`src/rtl/dmem_pkg.sv`:
```
// dmem_pkg: shared types and helpers for the dmem_bridge data-memory bridge.
//   state_t        : bridge FSM states
//   SIZE_*         : access-size encodings of size_i
//   calc_be()      : byte enables for a size and byte offset
//   is_misaligned(): 1 when the size/offset pair cannot go on the bus
package dmem_pkg;

   typedef enum logic [2:0] {
      ST_IDLE  = 3'd0,
      ST_ADDR  = 3'd1,
      ST_DATA  = 3'd2,
      ST_DONE  = 3'd3,
      ST_DRAIN = 3'd4
   } state_t;

   localparam logic [1:0] SIZE_B = 2'b00;
   localparam logic [1:0] SIZE_H = 2'b01;
   localparam logic [1:0] SIZE_W = 2'b10;

   function automatic logic [3:0] calc_be(input logic [1:0] size, input logic [1:0] off);
      logic [3:0] be;
      case (size)
         SIZE_B:  be = 4'b0001 << off;
         SIZE_H:  be = 4'b0011 << off;
         SIZE_W:  be = 4'b1111;
         default: be = 4'b0000;
      endcase
      return be;
   endfunction

   // Size 11 is reported through the same path as a misaligned access.
   function automatic logic is_misaligned(input logic [1:0] size, input logic [1:0] off);
      logic bad;
      case (size)
         SIZE_B:  bad = 1'b0;
         SIZE_H:  bad = off[0];
         SIZE_W:  bad = (off != 2'b00);
         default: bad = 1'b1;
      endcase
      return bad;
   endfunction

endpackage

```
`src/rtl/dmem_watchdog.sv`:
```
// dmem_watchdog: cycle counter that flags when a bus transaction has been
// in flight for LIMIT cycles.
//   clk_i, rst_i : clock, asynchronous active-high reset
//   clr_i        : restart the count from zero
//   en_i         : count this cycle
//   timeout_o    : high while enabled and LIMIT cycles have been counted
module dmem_watchdog #(
   parameter int unsigned LIMIT = 255
) (
   input  logic clk_i,
   input  logic rst_i,
   input  logic clr_i,
   input  logic en_i,
   output logic timeout_o
);

   localparam logic [15:0] LIMIT_M1 = 16'(LIMIT - 1);

   logic [15:0] cnt_r;

   assign timeout_o = en_i && (cnt_r == LIMIT_M1);

   // Cycle counter; saturates once the limit is reached.
   always_ff @(posedge clk_i or posedge rst_i) begin
      if (rst_i) begin
         cnt_r <= 16'd0;
      end else if (clr_i) begin
         cnt_r <= 16'd0;
      end else if (en_i && !timeout_o) begin
         cnt_r <= cnt_r + 16'd1;
      end
   end

endmodule

```
`src/rtl/dmem_bridge.sv`:
```
// dmem_bridge: single-outstanding request/grant/response bridge between the
// MEM stage and the data bus.
//   MEM side : req_i, we_i, size_i, addr_i, wdata_i, flush_i in;
//              rdata_o (last completed load), stall_o, err_o (DONE pulse) out
//   Bus side : bus_req_o, bus_addr_o, bus_we_o, bus_be_o, bus_wdata_o out;
//              bus_gnt_i, bus_rvalid_i, bus_rdata_i, bus_err_i in
// Optional feature: define DMEM_TIMEOUT_EN to abort transactions after
// TIMEOUT_CYCLES cycles in ADDR/DATA and swallow the late response in DRAIN.
module dmem_bridge
   import dmem_pkg::*;
#(
   parameter int unsigned TIMEOUT_CYCLES = 255
) (
   input  logic        clk_i,
   input  logic        rst_i,
   input  logic        req_i,
   input  logic        we_i,
   input  logic [1:0]  size_i,
   input  logic [31:0] addr_i,
   input  logic [31:0] wdata_i,
   input  logic        flush_i,
   output logic [31:0] rdata_o,
   output logic        stall_o,
   output logic        err_o,
   output logic        bus_req_o,
   input  logic        bus_gnt_i,
   output logic [31:0] bus_addr_o,
   output logic        bus_we_o,
   output logic [3:0]  bus_be_o,
   output logic [31:0] bus_wdata_o,
   input  logic        bus_rvalid_i,
   input  logic [31:0] bus_rdata_i,
   input  logic        bus_err_i
);

   state_t      state_r, next_state_s;
   logic        accept_s, stall_s, to_take_s, resp_s, kill_now_s, misal_s;
   logic        timeout_s, drain_r;
   logic        err_flag_r, kill_r, bus_req_r, bus_we_r;
   logic [31:0] bus_addr_r, bus_wdata_r, rdata_r;
   logic [3:0]  bus_be_r;

   assign misal_s    = is_misaligned(size_i, addr_i[1:0]);
   // A flush arriving together with the response still kills it.
   assign kill_now_s = kill_r | flush_i;

   // Next-state decode and pipeline stall.
   always_comb begin
      next_state_s = state_r;
      accept_s     = 1'b0;
      stall_s      = 1'b0;
      to_take_s    = 1'b0;
      resp_s       = 1'b0;
      case (state_r)
         ST_IDLE: begin
            if (req_i && !flush_i) begin
               stall_s = 1'b1;
               if (drain_r && !bus_rvalid_i) begin
                  next_state_s = ST_DRAIN;
               end else begin
                  accept_s     = 1'b1;
                  next_state_s = misal_s ? ST_DONE : ST_ADDR;
               end
            end else begin
               next_state_s = ST_IDLE;
            end
         end
         ST_ADDR: begin
            stall_s = 1'b1;
            if (timeout_s) begin
               to_take_s    = 1'b1;
               next_state_s = ST_DONE;
            end else if (bus_gnt_i) begin
               next_state_s = ST_DATA;
            end else if (flush_i) begin
               next_state_s = ST_IDLE;
            end else begin
               next_state_s = ST_ADDR;
            end
         end
         ST_DATA: begin
            stall_s = 1'b1;
            if (bus_rvalid_i) begin
               resp_s       = 1'b1;
               next_state_s = kill_now_s ? ST_IDLE : ST_DONE;
            end else if (timeout_s) begin
               to_take_s    = 1'b1;
               next_state_s = ST_DONE;
            end else begin
               next_state_s = ST_DATA;
            end
         end
         ST_DONE: begin
            next_state_s = ST_IDLE;
         end
         ST_DRAIN: begin
            stall_s = 1'b1;
            if (bus_rvalid_i || flush_i) begin
               next_state_s = ST_IDLE;
            end else begin
               next_state_s = ST_DRAIN;
            end
         end
         default: begin
            next_state_s = ST_IDLE;
         end
      endcase
   end

   // FSM state and registered bus request (high exactly while in ADDR).
   always_ff @(posedge clk_i or posedge rst_i) begin
      if (rst_i) begin
         state_r   <= ST_IDLE;
         bus_req_r <= 1'b0;
      end else begin
         state_r   <= next_state_s;
         bus_req_r <= (next_state_s == ST_ADDR);
      end
   end

   // Bus-side address/data registers, loaded on acceptance and held after.
   always_ff @(posedge clk_i or posedge rst_i) begin
      if (rst_i) begin
         bus_addr_r  <= 32'd0;
         bus_we_r    <= 1'b0;
         bus_be_r    <= 4'd0;
         bus_wdata_r <= 32'd0;
      end else if (accept_s) begin
         bus_addr_r  <= {addr_i[31:2], 2'b00};
         bus_we_r    <= we_i;
         bus_be_r    <= calc_be(size_i, addr_i[1:0]);
         bus_wdata_r <= wdata_i;
      end
   end

   // Error and kill flags of the transaction in flight.
   always_ff @(posedge clk_i or posedge rst_i) begin
      if (rst_i) begin
         err_flag_r <= 1'b0;
         kill_r     <= 1'b0;
      end else if (accept_s) begin
         err_flag_r <= misal_s;
         kill_r     <= 1'b0;
      end else begin
         if (to_take_s || (resp_s && bus_err_i)) begin
            err_flag_r <= 1'b1;
         end
         // Grant beats a simultaneous flush in ADDR; the response is then killed.
         if (flush_i && ((state_r == ST_ADDR && bus_gnt_i) || state_r == ST_DATA)) begin
            kill_r <= 1'b1;
         end
      end
   end

   // Read-data register: updated only by completed loads, errors and timeouts.
   always_ff @(posedge clk_i or posedge rst_i) begin
      if (rst_i) begin
         rdata_r <= 32'd0;
      end else if (resp_s && !kill_now_s && !bus_we_r) begin
         rdata_r <= bus_err_i ? 32'd0 : bus_rdata_i;
      end else if (to_take_s) begin
         rdata_r <= 32'd0;
      end
   end

`ifdef DMEM_TIMEOUT_EN
   logic wd_clr_s, wd_en_s;

   assign wd_clr_s = (next_state_s == ST_ADDR) && (state_r != ST_ADDR);
   assign wd_en_s  = (state_r == ST_ADDR) || (state_r == ST_DATA);

   dmem_watchdog #(
      .LIMIT(TIMEOUT_CYCLES)
   ) u_watchdog (
      .clk_i     (clk_i),
      .rst_i     (rst_i),
      .clr_i     (wd_clr_s),
      .en_i      (wd_en_s),
      .timeout_o (timeout_s)
   );

   // Drain flag: a granted transaction was abandoned and its response is still due.
   always_ff @(posedge clk_i or posedge rst_i) begin
      if (rst_i) begin
         drain_r <= 1'b0;
      end else if (to_take_s && (state_r == ST_DATA || bus_gnt_i)) begin
         drain_r <= 1'b1;
      end else if (bus_rvalid_i && state_r != ST_ADDR && state_r != ST_DATA) begin
         drain_r <= 1'b0;
      end
   end
`else
   assign timeout_s = 1'b0;
   assign drain_r   = 1'b0;
`endif

   assign rdata_o     = rdata_r;
   assign stall_o     = stall_s;
   assign err_o       = (state_r == ST_DONE) && err_flag_r;
   assign bus_req_o   = bus_req_r;
   assign bus_addr_o  = bus_addr_r;
   assign bus_we_o    = bus_we_r;
   assign bus_be_o    = bus_be_r;
   assign bus_wdata_o = bus_wdata_r;

endmodule

```
`config.mk`:
```
export PLATFORM = ihp-sg13g2
export DESIGN_NAME = dmem_bridge
export DESIGN_NICKNAME = d
export VERILOG_FILES = /design/src/rtl/dmem_pkg.sv /design/src/rtl/dmem_watchdog.sv /design/src/rtl/dmem_bridge.sv
export SDC_FILE = /design/constraint.sdc
export NUM_CORES = 1
export LEC_CHECK = 0
export ABC_AREA = 1
export BUFFER_PORTS_ARGS = -buffer_cell sg13g2_buf_2
export CAP_MARGIN = 20
export CORE_ASPECT_RATIO = 0.8
export CORE_MARGIN = 35
export CORE_UTILIZATION = 45
export CTS_BUF_LIST = sg13g2_buf_4
export DETAILED_ROUTE_END_ITERATION = 8
export PLACE_DENSITY = 0.81
export SLEW_MARGIN = 10
export SYNTH_ARGS = -nofsm -noshare
export SYNTH_HDL_FRONTEND = slang
export SYNTH_HIERARCHICAL = 1
export SYNTH_SLANG_ARGS = --single-unit
```
`constraint.sdc`:
```
create_clock -name clk_i -period 2.88 [get_ports clk_i]
set_input_delay 0.576 -clock clk_i [delete_from_list [all_inputs] [get_ports clk_i]]
set_output_delay 0.576 -clock clk_i [all_outputs]
set_load 0.01 [all_outputs]
```
== After elaboration in Yosys (flattened, before gate mapping) ==
Cells that the tools add are included.

* Flip-flop bits (word level): 105
* Input port bits: 106
* Output and inout port bits: 104
* Logic and storage cells: 58

* Equality and inequality tests: 7
* Shift operators: 2
* Muxes and demuxes: 21
* Bitwise gates (word level): 1
* Reduce and logical (&&, ||, !) cells: 18

{| class="wikitable"
|+ Operators by type and width
! cell !! number
|-
| $mux 32 || 2
|-
| $pmux 3 s4 || 1
|-
| $pmux 4 s3 || 1
|-
| $mux 2 || 5
|-
| $mux 1 || 9
|-
| $logic_and 1x1->1 || 7
|-
| $eq 3x1->1 const B || 2
|-
| $eq 3x2->1 const B || 2
|-
| $reduce_bool 2->1 || 3
|-
| $shl 1x2->4 const A || 1
|-
| $shl 2x2->4 const A || 1
|-
| $eq 3x3->1 const B || 1
|-
| $logic_not 1->1 || 3
|-
| $logic_not 3->1 || 1
|-
| $mux 3 || 1
|-
| $pmux 1 s3 || 1
|-
| $reduce_or 3->1 || 1
|-
| $eq 2x1->1 const B || 1
|-
| $eq 2x2->1 const B || 1
|-
| $logic_not 2->1 || 1
|-
| $logic_or 1x1->1 || 2
|-
| $pmux 1 s2 || 1
|-
| $or 1x1->1 || 1
|}

== Logic depth before layout (Yosys ltp) ==
Gate-level depths: netlist of run 1.

* Depth in word-level cells: 6
* Mapped depth: 8
* Mapped depth without buffers: 7

== Worst setup path before layout of run 1 ==
Ideal clock, no wire load.

* Path type: input-to-output
* Start: input req_i
* End: output stall_o
* Arrival: 1.149 ns
* Required time: 2.304 ns
* Setup slack: 1.155 ns
* Stages on the path: 7
* Buffers on the path: 3
* Cells stage by stage: inv_1 > nor2_1 > nand3_1 > buf_2 > buf_4 > buf_4 > nand4_1

* Cells in the longest elaborated chain, start to end: 3

{| class="wikitable"
|+ RTL lines
! what !! RTL line !! source
|-
| start, declared || dmem_bridge.sv:16 || <nowiki>input logic req_i,</nowiki>
|-
| $logic_and 1x1->1 || dmem_bridge.sv:56 || <nowiki>if (req_i && !flush_i) begin</nowiki>
|-
| $mux 1 || -- ||
|-
| $pmux 1 s2 || dmem_bridge.sv:54 || <nowiki>case (state_r)</nowiki>
|-
| end, declared || dmem_bridge.sv:23 || <nowiki>output logic stall_o,</nowiki>
|}

No other way between the ends.

== Worst setup path in the final report of run 1 ==
* Start: input flush_i
* End: output stall_o

* Cells in the longest elaborated chain, start to end: 4

{| class="wikitable"
|+ RTL lines
! what !! RTL line !! source
|-
| start, declared || dmem_bridge.sv:21 || <nowiki>input logic flush_i,</nowiki>
|-
| $logic_not 1->1 || dmem_bridge.sv:56 ||
|-
| $logic_and 1x1->1 || dmem_bridge.sv:56 ||
|-
| $mux 1 || -- ||
|-
| $pmux 1 s2 || dmem_bridge.sv:54 ||
|}

No other way between the ends.

==> results of run 1 <==
## worst min-delay path by stage
| stage | from | to | slack [ps] | depth (start not counted) |
|---|---|---|---|---|
| finish | rdata_o[19]$_DFFE_PP0P_ | rdata_o[19]$_DFFE_PP0P_ | 290 | 2 |
| global route | rdata_o[0]$_DFFE_PP0P_ | rdata_o[0]$_DFFE_PP0P_ | 310 | 2 |
| CTS | rdata_o[22]$_DFFE_PP0P_ | rdata_o[22]$_DFFE_PP0P_ | 300 | 2 |
| detailed placement | rdata_o[22]$_DFFE_PP0P_ | rdata_o[22]$_DFFE_PP0P_ | 280 | 2 |
| global placement | rdata_o[1]$_DFFE_PP0P_ | rdata_o[1]$_DFFE_PP0P_ | 270 | 2 |
| floorplan | state_r[2]$_DFF_PP0_ | state_r[2]$_DFF_PP0_ | 290 | 2 |
## cells in the final DEF (no fill, tap or decap), drive strengths merged
master / instances
a21oi: 4
a22oi: 1
buf: 274
dfrbpq: 105
inv: 27
mux2: 62
nand2: 81
nand3: 6
nand4: 33
nor2: 16
nor2b: 34
nor3: 7
o21ai: 1
tielo: 2
## cell families (layout without fill, tap and decap cells)
kind of cell,after synthesis,count (layout),share of synthesized area [%]
and+or+nand+nor,177,177,18.3
DFF,105,105,63.0
muxes,62,62,13.8
buffers and inverters,47,301,4.11
AOI/OAI and AO/OA,6,6,0.688
other,1,2,0.0889
## through the flow
stage               util, %  setup WS (ps)
floorplan                 -            291
global placement       57.9            957
detailed placement     57.9            905
CTS                    59.5           1050
global route           59.5            978
finish                 59.5           1050
## worst max-delay path: stages
cell,delay [ps]
buf_2,70
nor2_1,70
nand3_1,290
nand4_1,110
buf_2,120
## power breakdown
group	switching, mW	internal [mW]
combinational	0.673	0.684
clock	0.308	0.224
sequential	0.209	2.81
## cell type report
| cell class | instances | area, um^2 |
|---|---|---|
| flip-flops and latches | 105 | 5140 |
| fillers | 926 | 7130 |
| multi-input cells | 245 | 2680 |
| inverters | 20 | 109 |
| tie cells | 2 | 14.5 |
| clock buffers | 17 | 247 |
| repair buffers | 257 | 2240 |
| clock inverters | 7 | 38.1 |
## layer usage
layer	global-route usage (%)	wire, um	up-vias
Metal4	0	170	0
Metal1	-	-	1912
Metal5	0	0	-
Metal3	10.6	9460	48
Metal2	17.5	12500	1741
## flip-flops by register name, summed over array words and instances, names as in the netlist, 3 cells and up
signal	count
bus_wdata_o	32
rdata_o	32
bus_addr_o	30
bus_be_o	4
state_r	3
==> results.md, run 1 <==
* Status: finished with violations
* Failing checks: fanout limit
* Share of the synthesized area in the top cell type at 63.0%
* Clock Skews at 6.05 ps
* Netlist Area Pre-Place at slightly above 8000 um^2
* RSZ-0062 raised after global routing: no
* Post-synthesis cell type count at 17
* Initial antenna violation count at 0
* Via count at 3,701
* P per Cell Area at 468 nW/um^2
* Share of cells above drive strength 1 at 34.8%
* Area Overhead vs Synth at 28.3%
* Chip width at 221 um
* Starting Density at about 46%
* Max-fanout violation count at 1
* Yosys warns at 3
* Final wirelength at 22.1 mm
* Fin. max-slew vios at 0
* Post-synthesis sequential area ratio at a little over three fifths
* Global route overflow at 0
* # Taps at 0
* Worst setup endpoint: stall_o
* DR vias/cell at 5.67
* Placed inst area at 10,200 um^2
* Mean Syn Cell Area at 20.5 um^2
* Highest clock rate at 0.548 GHz
* Worst Reg-to-Reg Cells at 6
* Setup_tns at 0 ps
* Flop2flop setup slack at about 1300 ps
* VDD IR max at 5.04 mV
* Syn Inst Count at between 300 and 400
* Pin count of the biggest net entering global routing at 17
* Lkg Pwr at between 500 and 600 nW
* Crit start category: input port
* Worst Path Max Fanout at 8
* # DRC at 0
* CTS resizes at 0
* Final setup violation count at 0
* Flops & latches, synth at around 110
* Core area at 17,600 um^2
* Number of global-route vias before repair at 3,993
* Num rows at 31
* DR iter-0 viols at 235
* Root buf cell: buf_4
* Inst Count DP at 629
* Data arrival, critical path at between 1000 and 1500 ps
* Setup bufs post-CTS at 0
* Min-delay worst type: reg -> reg
* Final period utilization at a little under two thirds
* Dominant cells by area after synthesis: dfrbpq_1 (63%), mux2_1 (14%), nand2_1 (7.2%)
* Layout net count at 754
* Most common cell in the netlist: dfrbpq_1
* Total Power at slightly below 5 mW
* Slew @ Worst Pin at roughly 330 ps
* Commonest cells post-synth: dfrbpq_1 (105), nand2_1 (81), mux2_1 (62)
* Hold-fix buffer count after cts at 0
* Min cycle time layout at roughly 1800 ps
* # IOs at 210
* Crit path capture type: primary output
* Global-route wire length before repair at 31.3 mm
* Final Instance Area at 10,500 um^2
* Endpoint of the worst register-to-register path: bus_addr_o[25]$_DFFE_PP0P_
* Chip Height at between 150 and 200 um
* Antenna viol nets, final at 0
* All-Layer GR Usage at 6.84%
* Fin. Hold Viols at 0
* Rel. slew slack at 86.8%
* Worst EP required at 2300 ps
* Top FF cell, synth: dfrbpq_1
* Crit path from: flush_i
* Diode count at 0
* Gpl congestion at 0.585
* Dpl hpwl at 19.0 mm
* CTS buffer count at 17
* CTS tree: done
* WL/cell at 33.9 um
* H-tree Lvls at 4
* CTS Buffer Depth at 2
* I/O Buffers at 207
* Clock Pin Slew Worst Setup and Hold Paths at 50 ps
* Clock sink total at roughly 110
* Tightest hold margin at 294 ps
* Die ar. at 42,000 um^2
* Pre-Repair DR Iteration Count at 5
* Setup CP Type: in -> out
* Worst-skew pair later-pin latency at 290 ps
* Maxcap violations at 0
* Reg-to-reg startpoint: state_r[0]$_DFF_PP0_
* Fin cells at 653
* Cell taking the most area after synthesis: dfrbpq_1
(Power assumes the default switching activity.)
==> run 2, diff against run 1 <==
--- a/config.mk
+++ b/config.mk
@@ -5,7 +5,7 @@
 export SDC_FILE = /design/constraint.sdc
 export NUM_CORES = 1
 export LEC_CHECK = 0
-export ABC_AREA = 1
+export ABC_AREA = 0
 export BUFFER_PORTS_ARGS = -buffer_cell sg13g2_buf_2
 export CAP_MARGIN = 20
 export CORE_ASPECT_RATIO = 0.8
==> constraint.sdc (replaced) <==
create_clock -name clk_i -period 1.9 [get_ports clk_i]
set_input_delay 0.38 -clock clk_i [delete_from_list [all_inputs] [get_ports clk_i]]
set_output_delay 0.38 -clock clk_i [all_outputs]
set_load 0.01 [all_outputs]
==> results.md, run 2 <==
* Status: finished with violations
* Failing checks: fanout limit
* P per Cell Area at 732 nW/um^2
* Chip width at 221 um
* Register area at between 5000 and 6000 um^2
* Clock Pin Slew Worst Setup and Hold Paths at roughly 50 ps
* Number of global-route vias before repair at ~3,700
* Metal2 Usage GRT at around 16%
* Gr busiest metal: Metal2
* Hold-fix buffer count after cts at 0
* Highest clock rate at 0.699 GHz
* H-tree Lvls at 4
* Worst Path Max Fanout at 8
* Sw frac at about a quarter
* Diode count at 0
* Fin. Hold Viols at 0
* Pin count of the biggest net entering global routing at 17
* Area of the multi-input gates at 2490 um^2
* Global-route wire length before repair at 30.0 mm
* Root buf cell: buf_4
* Dpl hpwl at 18.4 mm
* Die ar. at roughly 42,000 um^2
* Pre-Repair DR Iteration Count at 4
* Hold wc startpoint: bus_rvalid_i
* CTS resizes at 0
* RSZ-0062 raised after global routing: no
* Logic pwr share at 26.6%
* CTS buffer count at 17
* Global route overflow at 0
* Share of the synthesized area in the top cell type at 62.5%
* Cell taking the most area after synthesis: dfrbpq_1
* Layout net count at between 700 and 800
* Fill cells at 902
* Mean Syn Cell Area at approximately 24 um^2
* Post-synthesis sequential area ratio at a little over three fifths
* Netlist Area Pre-Place at 8230 um^2
* VDD IR max at 10.4 mV
* Top FF cell, synth: dfrbpq_1
* Num rows at 31
* Reg power frac at 62.6%
* Lkg Pwr at 541 nW
* Area Overhead vs Synth at 23.8%
* Post-synthesis cell type count at 30
* Crit path capture type: primary output
* I/O Buffers at 207
* Starting Density at 46.6%
* CTS Buffer Depth at 2
* Clock network power share at 10.8%
* Worst EP required at 1520 ps
* Clock sink total at approximately 110
* Flops & latches, synth at 105
* Rel. slew slack at 90.8%
* Most common cell after layout, fill and taps aside: buf_2
* Chip Height at about 190 um
* # IOs at 210
* Most common cell in the netlist: dfrbpq_1
* Share of cells above drive strength 1 at 39.2%
* Gpl congestion at 0.599
* Antenna viol nets, final at 0
* DR iter-0 viols at 170
* Final setup violation count at 0
* Worst-skew pair later-pin latency at 290 ps
* Setup bufs post-CTS at 0
* Setup CP Type: reg -> out
* GR Util Metal4 at 0%
* Final period utilization at 75.3%
* Fin. max-slew vios at 0
* Min cycle time layout at 1430 ps
* Internal at between 5 and 6 mW
* Via count at between 3,000 and 4,000
* Syn Inst Count at 345
* Sw power at between 1.5 and 2 mW
* All-Layer GR Usage at 6.62%
* Data arrival, critical path at 1050 ps
* Crit start category: flip-flop
* Clock Skews at ~7.2 ps
* Max-fanout violation count at 1
* CTS tree: done
* Tightest hold margin at 241 ps
* Crit path from: state_r[0]$_DFF_PP0_
* Reg-to-reg startpoint: state_r[1]$_DFF_PP0_
* Final wirelength at 21.4 mm
* # Taps at 0
* Setup_tns at 0 ps
* Core area at 17,700 um^2
* Commonest cells post-synth: dfrbpq_1 (105), mux2_1 (63), nand2b_1 (36), o21ai_1 (36), nand2_1 (35)
* Slew @ Worst Pin at 231 ps
* DR vias/cell at 5.58
* Maxcap violations at 0
* Yosys warns at 3
* Min-delay worst type: in -> reg
* Dominant cells by area after synthesis: dfrbpq_1 (63%), mux2_1 (14%), buf_16 (4.4%)
* WL/cell at 35.5 um
* Metal3 Use GR at 10.7%
* # DRC at 0
* Initial antenna violation count at 0
* Most frequent cells in the layout: buf_2 (212), dfrbpq_1 (105), mux2_1 (63)
==> run 2: path summary, 6_finish.rpt <==
kind                       cells after the start                         end  slack [ps]
setup / recovery                               4                     stall_o         470
hold / removal                                 2        state_r[2]$_DFF_PP0_         240
setup reg to reg                               8     rdata_o[12]$_DFFE_PP0P_         570
hold reg to reg                                2     rdata_o[14]$_DFFE_PP0P_         290
max in group asynchronous                      4  bus_addr_o[24]$_DFFE_PP0P_        1060
min in group asynchronous                      2  bus_addr_o[31]$_DFFE_PP0P_         360
==> run 2: cell families after synthesis <==
group	count (synthesis)	synth area share, %
AOI/OAI and AO/OA	46	5.22
buffers and inverters	27	7.21
muxes	63	13.9
and+or+nand+nor	103	11.1
DFF	105	62.5
other	1	0.0882
==> run 2: cell type report <==
cell class | count | share of cell area (%)
flip-flops and latches | 105 | 50.5
multi-input cells | 212 | 24.4
repair buffers | 252 | 21.8
clock buffers | 17 | 2.42
inverters | 7 | 0.392
clock inverters | 7 | 0.374
tie cells | 2 | 0.142
==> run 2: through the flow <==
stage | utilization [%] | power, mW | worst slack [ps] | std cells | instance area (um^2)
global route | 57.7 | 7.84 | 340 | 602 | 10200
CTS | 57.7 | 7.56 | 431 | 602 | 10200
finish | 57.7 | 7.46 | 469 | 602 | 10200
detailed placement | 56.1 | 6.77 | 436 | 578 | 9900
floorplan | - | 5.70 | 393 | 346 | 8240
global placement | 56.0 | 6.68 | 491 | 577 | 9900
==> run 2: power groups by stage <==
stage / clock [mW] / combinational [mW] / sequential (mW)
floorplan: 0 / 0.873 / 4.83
global placement: 0 / 2.00 / 4.69
detailed placement: 0 / 2.05 / 4.71
CTS: 0.824 / 2.05 / 4.68
global route: 0.895 / 2.19 / 4.75
finish: 0.805 / 1.99 / 4.67
==> run 2: layer usage <==
metal,routed length (um),vias to the layer above,share of wire [%]
Metal4,412,0,1.9
Metal3,9680,56,45
Metal1,-,1761,-
Metal5,0,-,0
Metal2,11300,1542,53
==> run 2: critical path, cell delays in order (launching register included) <==
cell and delay (ps):
dfrbpq_1 260, nor4_2 200, nand2_2 130, o21ai_1 60
buf_2 120
==> run 3, diff against run 2 <==
--- a/config.mk
+++ b/config.mk
@@ -13,7 +13,7 @@
 export CORE_UTILIZATION = 45
 export CTS_BUF_LIST = sg13g2_buf_4
 export DETAILED_ROUTE_END_ITERATION = 8
-export PLACE_DENSITY = 0.81
+export PLACE_DENSITY = 0.84
 export SLEW_MARGIN = 10
 export SYNTH_ARGS = -nofsm -noshare
 export SYNTH_HDL_FRONTEND = slang
==> constraint.sdc (replaced) <==
create_clock -name clk_i -period 1.3 [get_ports clk_i]
set_input_delay 0.26 -clock clk_i [delete_from_list [all_inputs] [get_ports clk_i]]
set_output_delay 0.26 -clock clk_i [all_outputs]
set_load 0.01 [all_outputs]
==> results.md, run 3 (synthesized netlist as in run 2, its figures left out) <==
* Status: finished with violations
* Failing checks: fanout limit
* Min-delay worst type: in -> reg
* CTS buffer count at 17
* VDD IR max at 14.0 mV
* Total Power at 11.0 mW
* Setup CP Type: reg -> out
* Final wirelength at roughly 21 mm
* I/O Buffers at 207
* Layout net count at 714
* Fin util at 58.8%
* H-tree Lvls at 4
* Num rows at 31
* Core area at between 15,000 and 20,000 um^2
* Inst Count DP at 586
* Final setup violation count at 0
* Most frequent cells in the layout: buf_2 (214), dfrbpq_1 (102), mux2_1 (63)
* All-Layer GR Usage at between 6 and 7%
* DR vias/cell at ~5.5
* Die ar. at 42,200 um^2
* Hold wc startpoint: bus_rvalid_i
* Crit start category: flip-flop
* Hold path endpoint: state_r[2]$_DFF_PP0_
* Share of cells above drive strength 1 at between 40% and 50%
* Crit path from: state_r[1]$_DFF_PP0_
* Dpl hpwl at 18.6 mm
* Worst Path Max Fanout at 6
* Worst path max stage delay at 220 ps
* Flop2flop setup slack at 120 ps
* WL/cell at 34.8 um
* Initial antenna violation count at 0
* Hold Path Depth at 2
* Highest clock rate at about 0.83 GHz
* Reg-to-reg startpoint: state_r[1]$_DFF_PP0_
* Slew @ Worst Pin at approximately 230 ps
* Pin count of the biggest net entering global routing at 17
* Clock Skews at 10.6 ps
* Clock Pin Slew Worst Setup and Hold Paths at 50 ps
* # DRC at 0
* Worst path slowest cell: dfrbpq_2
* Via count at roughly 3,400
* Final period utilization at just over 90%
* RSZ-0062 raised after global routing: yes
* Fin. Hold Viols at 0
* Clock sink total at 105
* Chip width at between 200 and 250 um
* Most common cell after layout, fill and taps aside: buf_2
* Lkg Pwr at 531 nW
* Starting Density at between 40% and 50%
* Rel. slew slack at between 90% and 100%
* Area Overhead vs Synth at 26.2%
* P per Cell Area at 1060 nW/um^2
* # IOs at between 200 and 250
* Placed inst area at 10,000 um^2
* Max-fanout violation count at 1
* Crit path capture type: primary output
* DR iter-0 viols at between 100 and 150
* Antenna viol nets, final at 0
* Worst-skew pair later-pin latency at 290 ps
* Endpoint of the worst register-to-register path: rdata_o[9]$_DFFE_PP0P_
* Fin. max-slew vios at 0
* Data arrival, critical path at 940 ps
* Gpl congestion at 0.589
* Pre-Repair DR Iteration Count at 4
* CTS Buffer Depth at 2
* Fin cells at 613
* Root buf cell: buf_4
* Final Instance Area at 10,400 um^2
* Global route overflow at 0
* Min cycle time layout at 1200 ps
* Worst EP required at 1040 ps
* Crit-path cells: nor4_2, nand2_2, o21ai_1, buf_2
* Number of global-route vias before repair at 3,663
* Chip Height at roughly 190 um
* Diode count at 0
* # Taps at 0
* Global-route wire length before repair at 30.0 mm
* CTS tree: done
* Worst Reg-to-Reg Cells at 6
* Maxcap violations at 0
run 3: area by class of cell:
class,instances,area [um^2]
Sequential cell,105,5150
Tie cell,2,14.5
Clock buffer,17,247
Timing Repair Buffer,263,2400
Inverter,7,45.4
Multi-Input combinational cell,212,2490
Fill cell,910,7280
Clock inverter,7,38.1
run 3: worst max path at each step:
stage | cells after the start | slack (ps) | endpoint
final | 4 | 100 | stall_o
after global routing | 4 | -10 | stall_o
after CTS | 4 | 20 | err_o
after detailed placement | 7 | -10 | rdata_o[9]$_DFFE_PP0P_
after global placement | 6 | 120 | bus_wdata_o[8]$_DFFE_PP0P_
after floorplan | 5 | 290 | stall_o
run 3: layer usage:
layer   vias to the layer above  wire, um  global-route usage, %
Metal2                     1543     12000                   16.9
Metal1                     1782         -                      -
Metal3                       54      8900                   10.0
Metal5                        -         0                      0
Metal4                        0       435                  0.256
run 3: power breakdown:
part | switching [mW] | internal (mW) | total [mW]
clock | 0.664 | 0.495 | 1.16
sequential | 0.494 | 6.32 | 6.82
combinational | 1.37 | 1.62 | 2.98
run 3: worst max-delay path, delay by kind of cell (launching register included):
| family | cells | cell delay (ps) |
|---|---|---|
| AOI/OAI and AO/OA | 1 | 60 |
| buffers and inverters | 1 | 120 |
| DFF | 1 | 220 |
| and+or+nand+nor | 2 | 260 |
run 3: repair_timing:
action                     CTS  global route
hold buffers                 0             0
pin swaps                    1             3
setup endpoints to repair    2             2
resized for setup            3             5
setup buffers                1             2
run 3: metrics by stage:
step           TNS, ps  hold slack (ps)  setup slack (ps)
2_1_floorplan        0              277               287
3_3_place_gp         0              271               123
3_5_place_dp     -38.3              277             -15.0
4_1_cts              0              107              15.4
5_1_grt          -10.1             83.9             -10.1
6_report             0              125              98.6
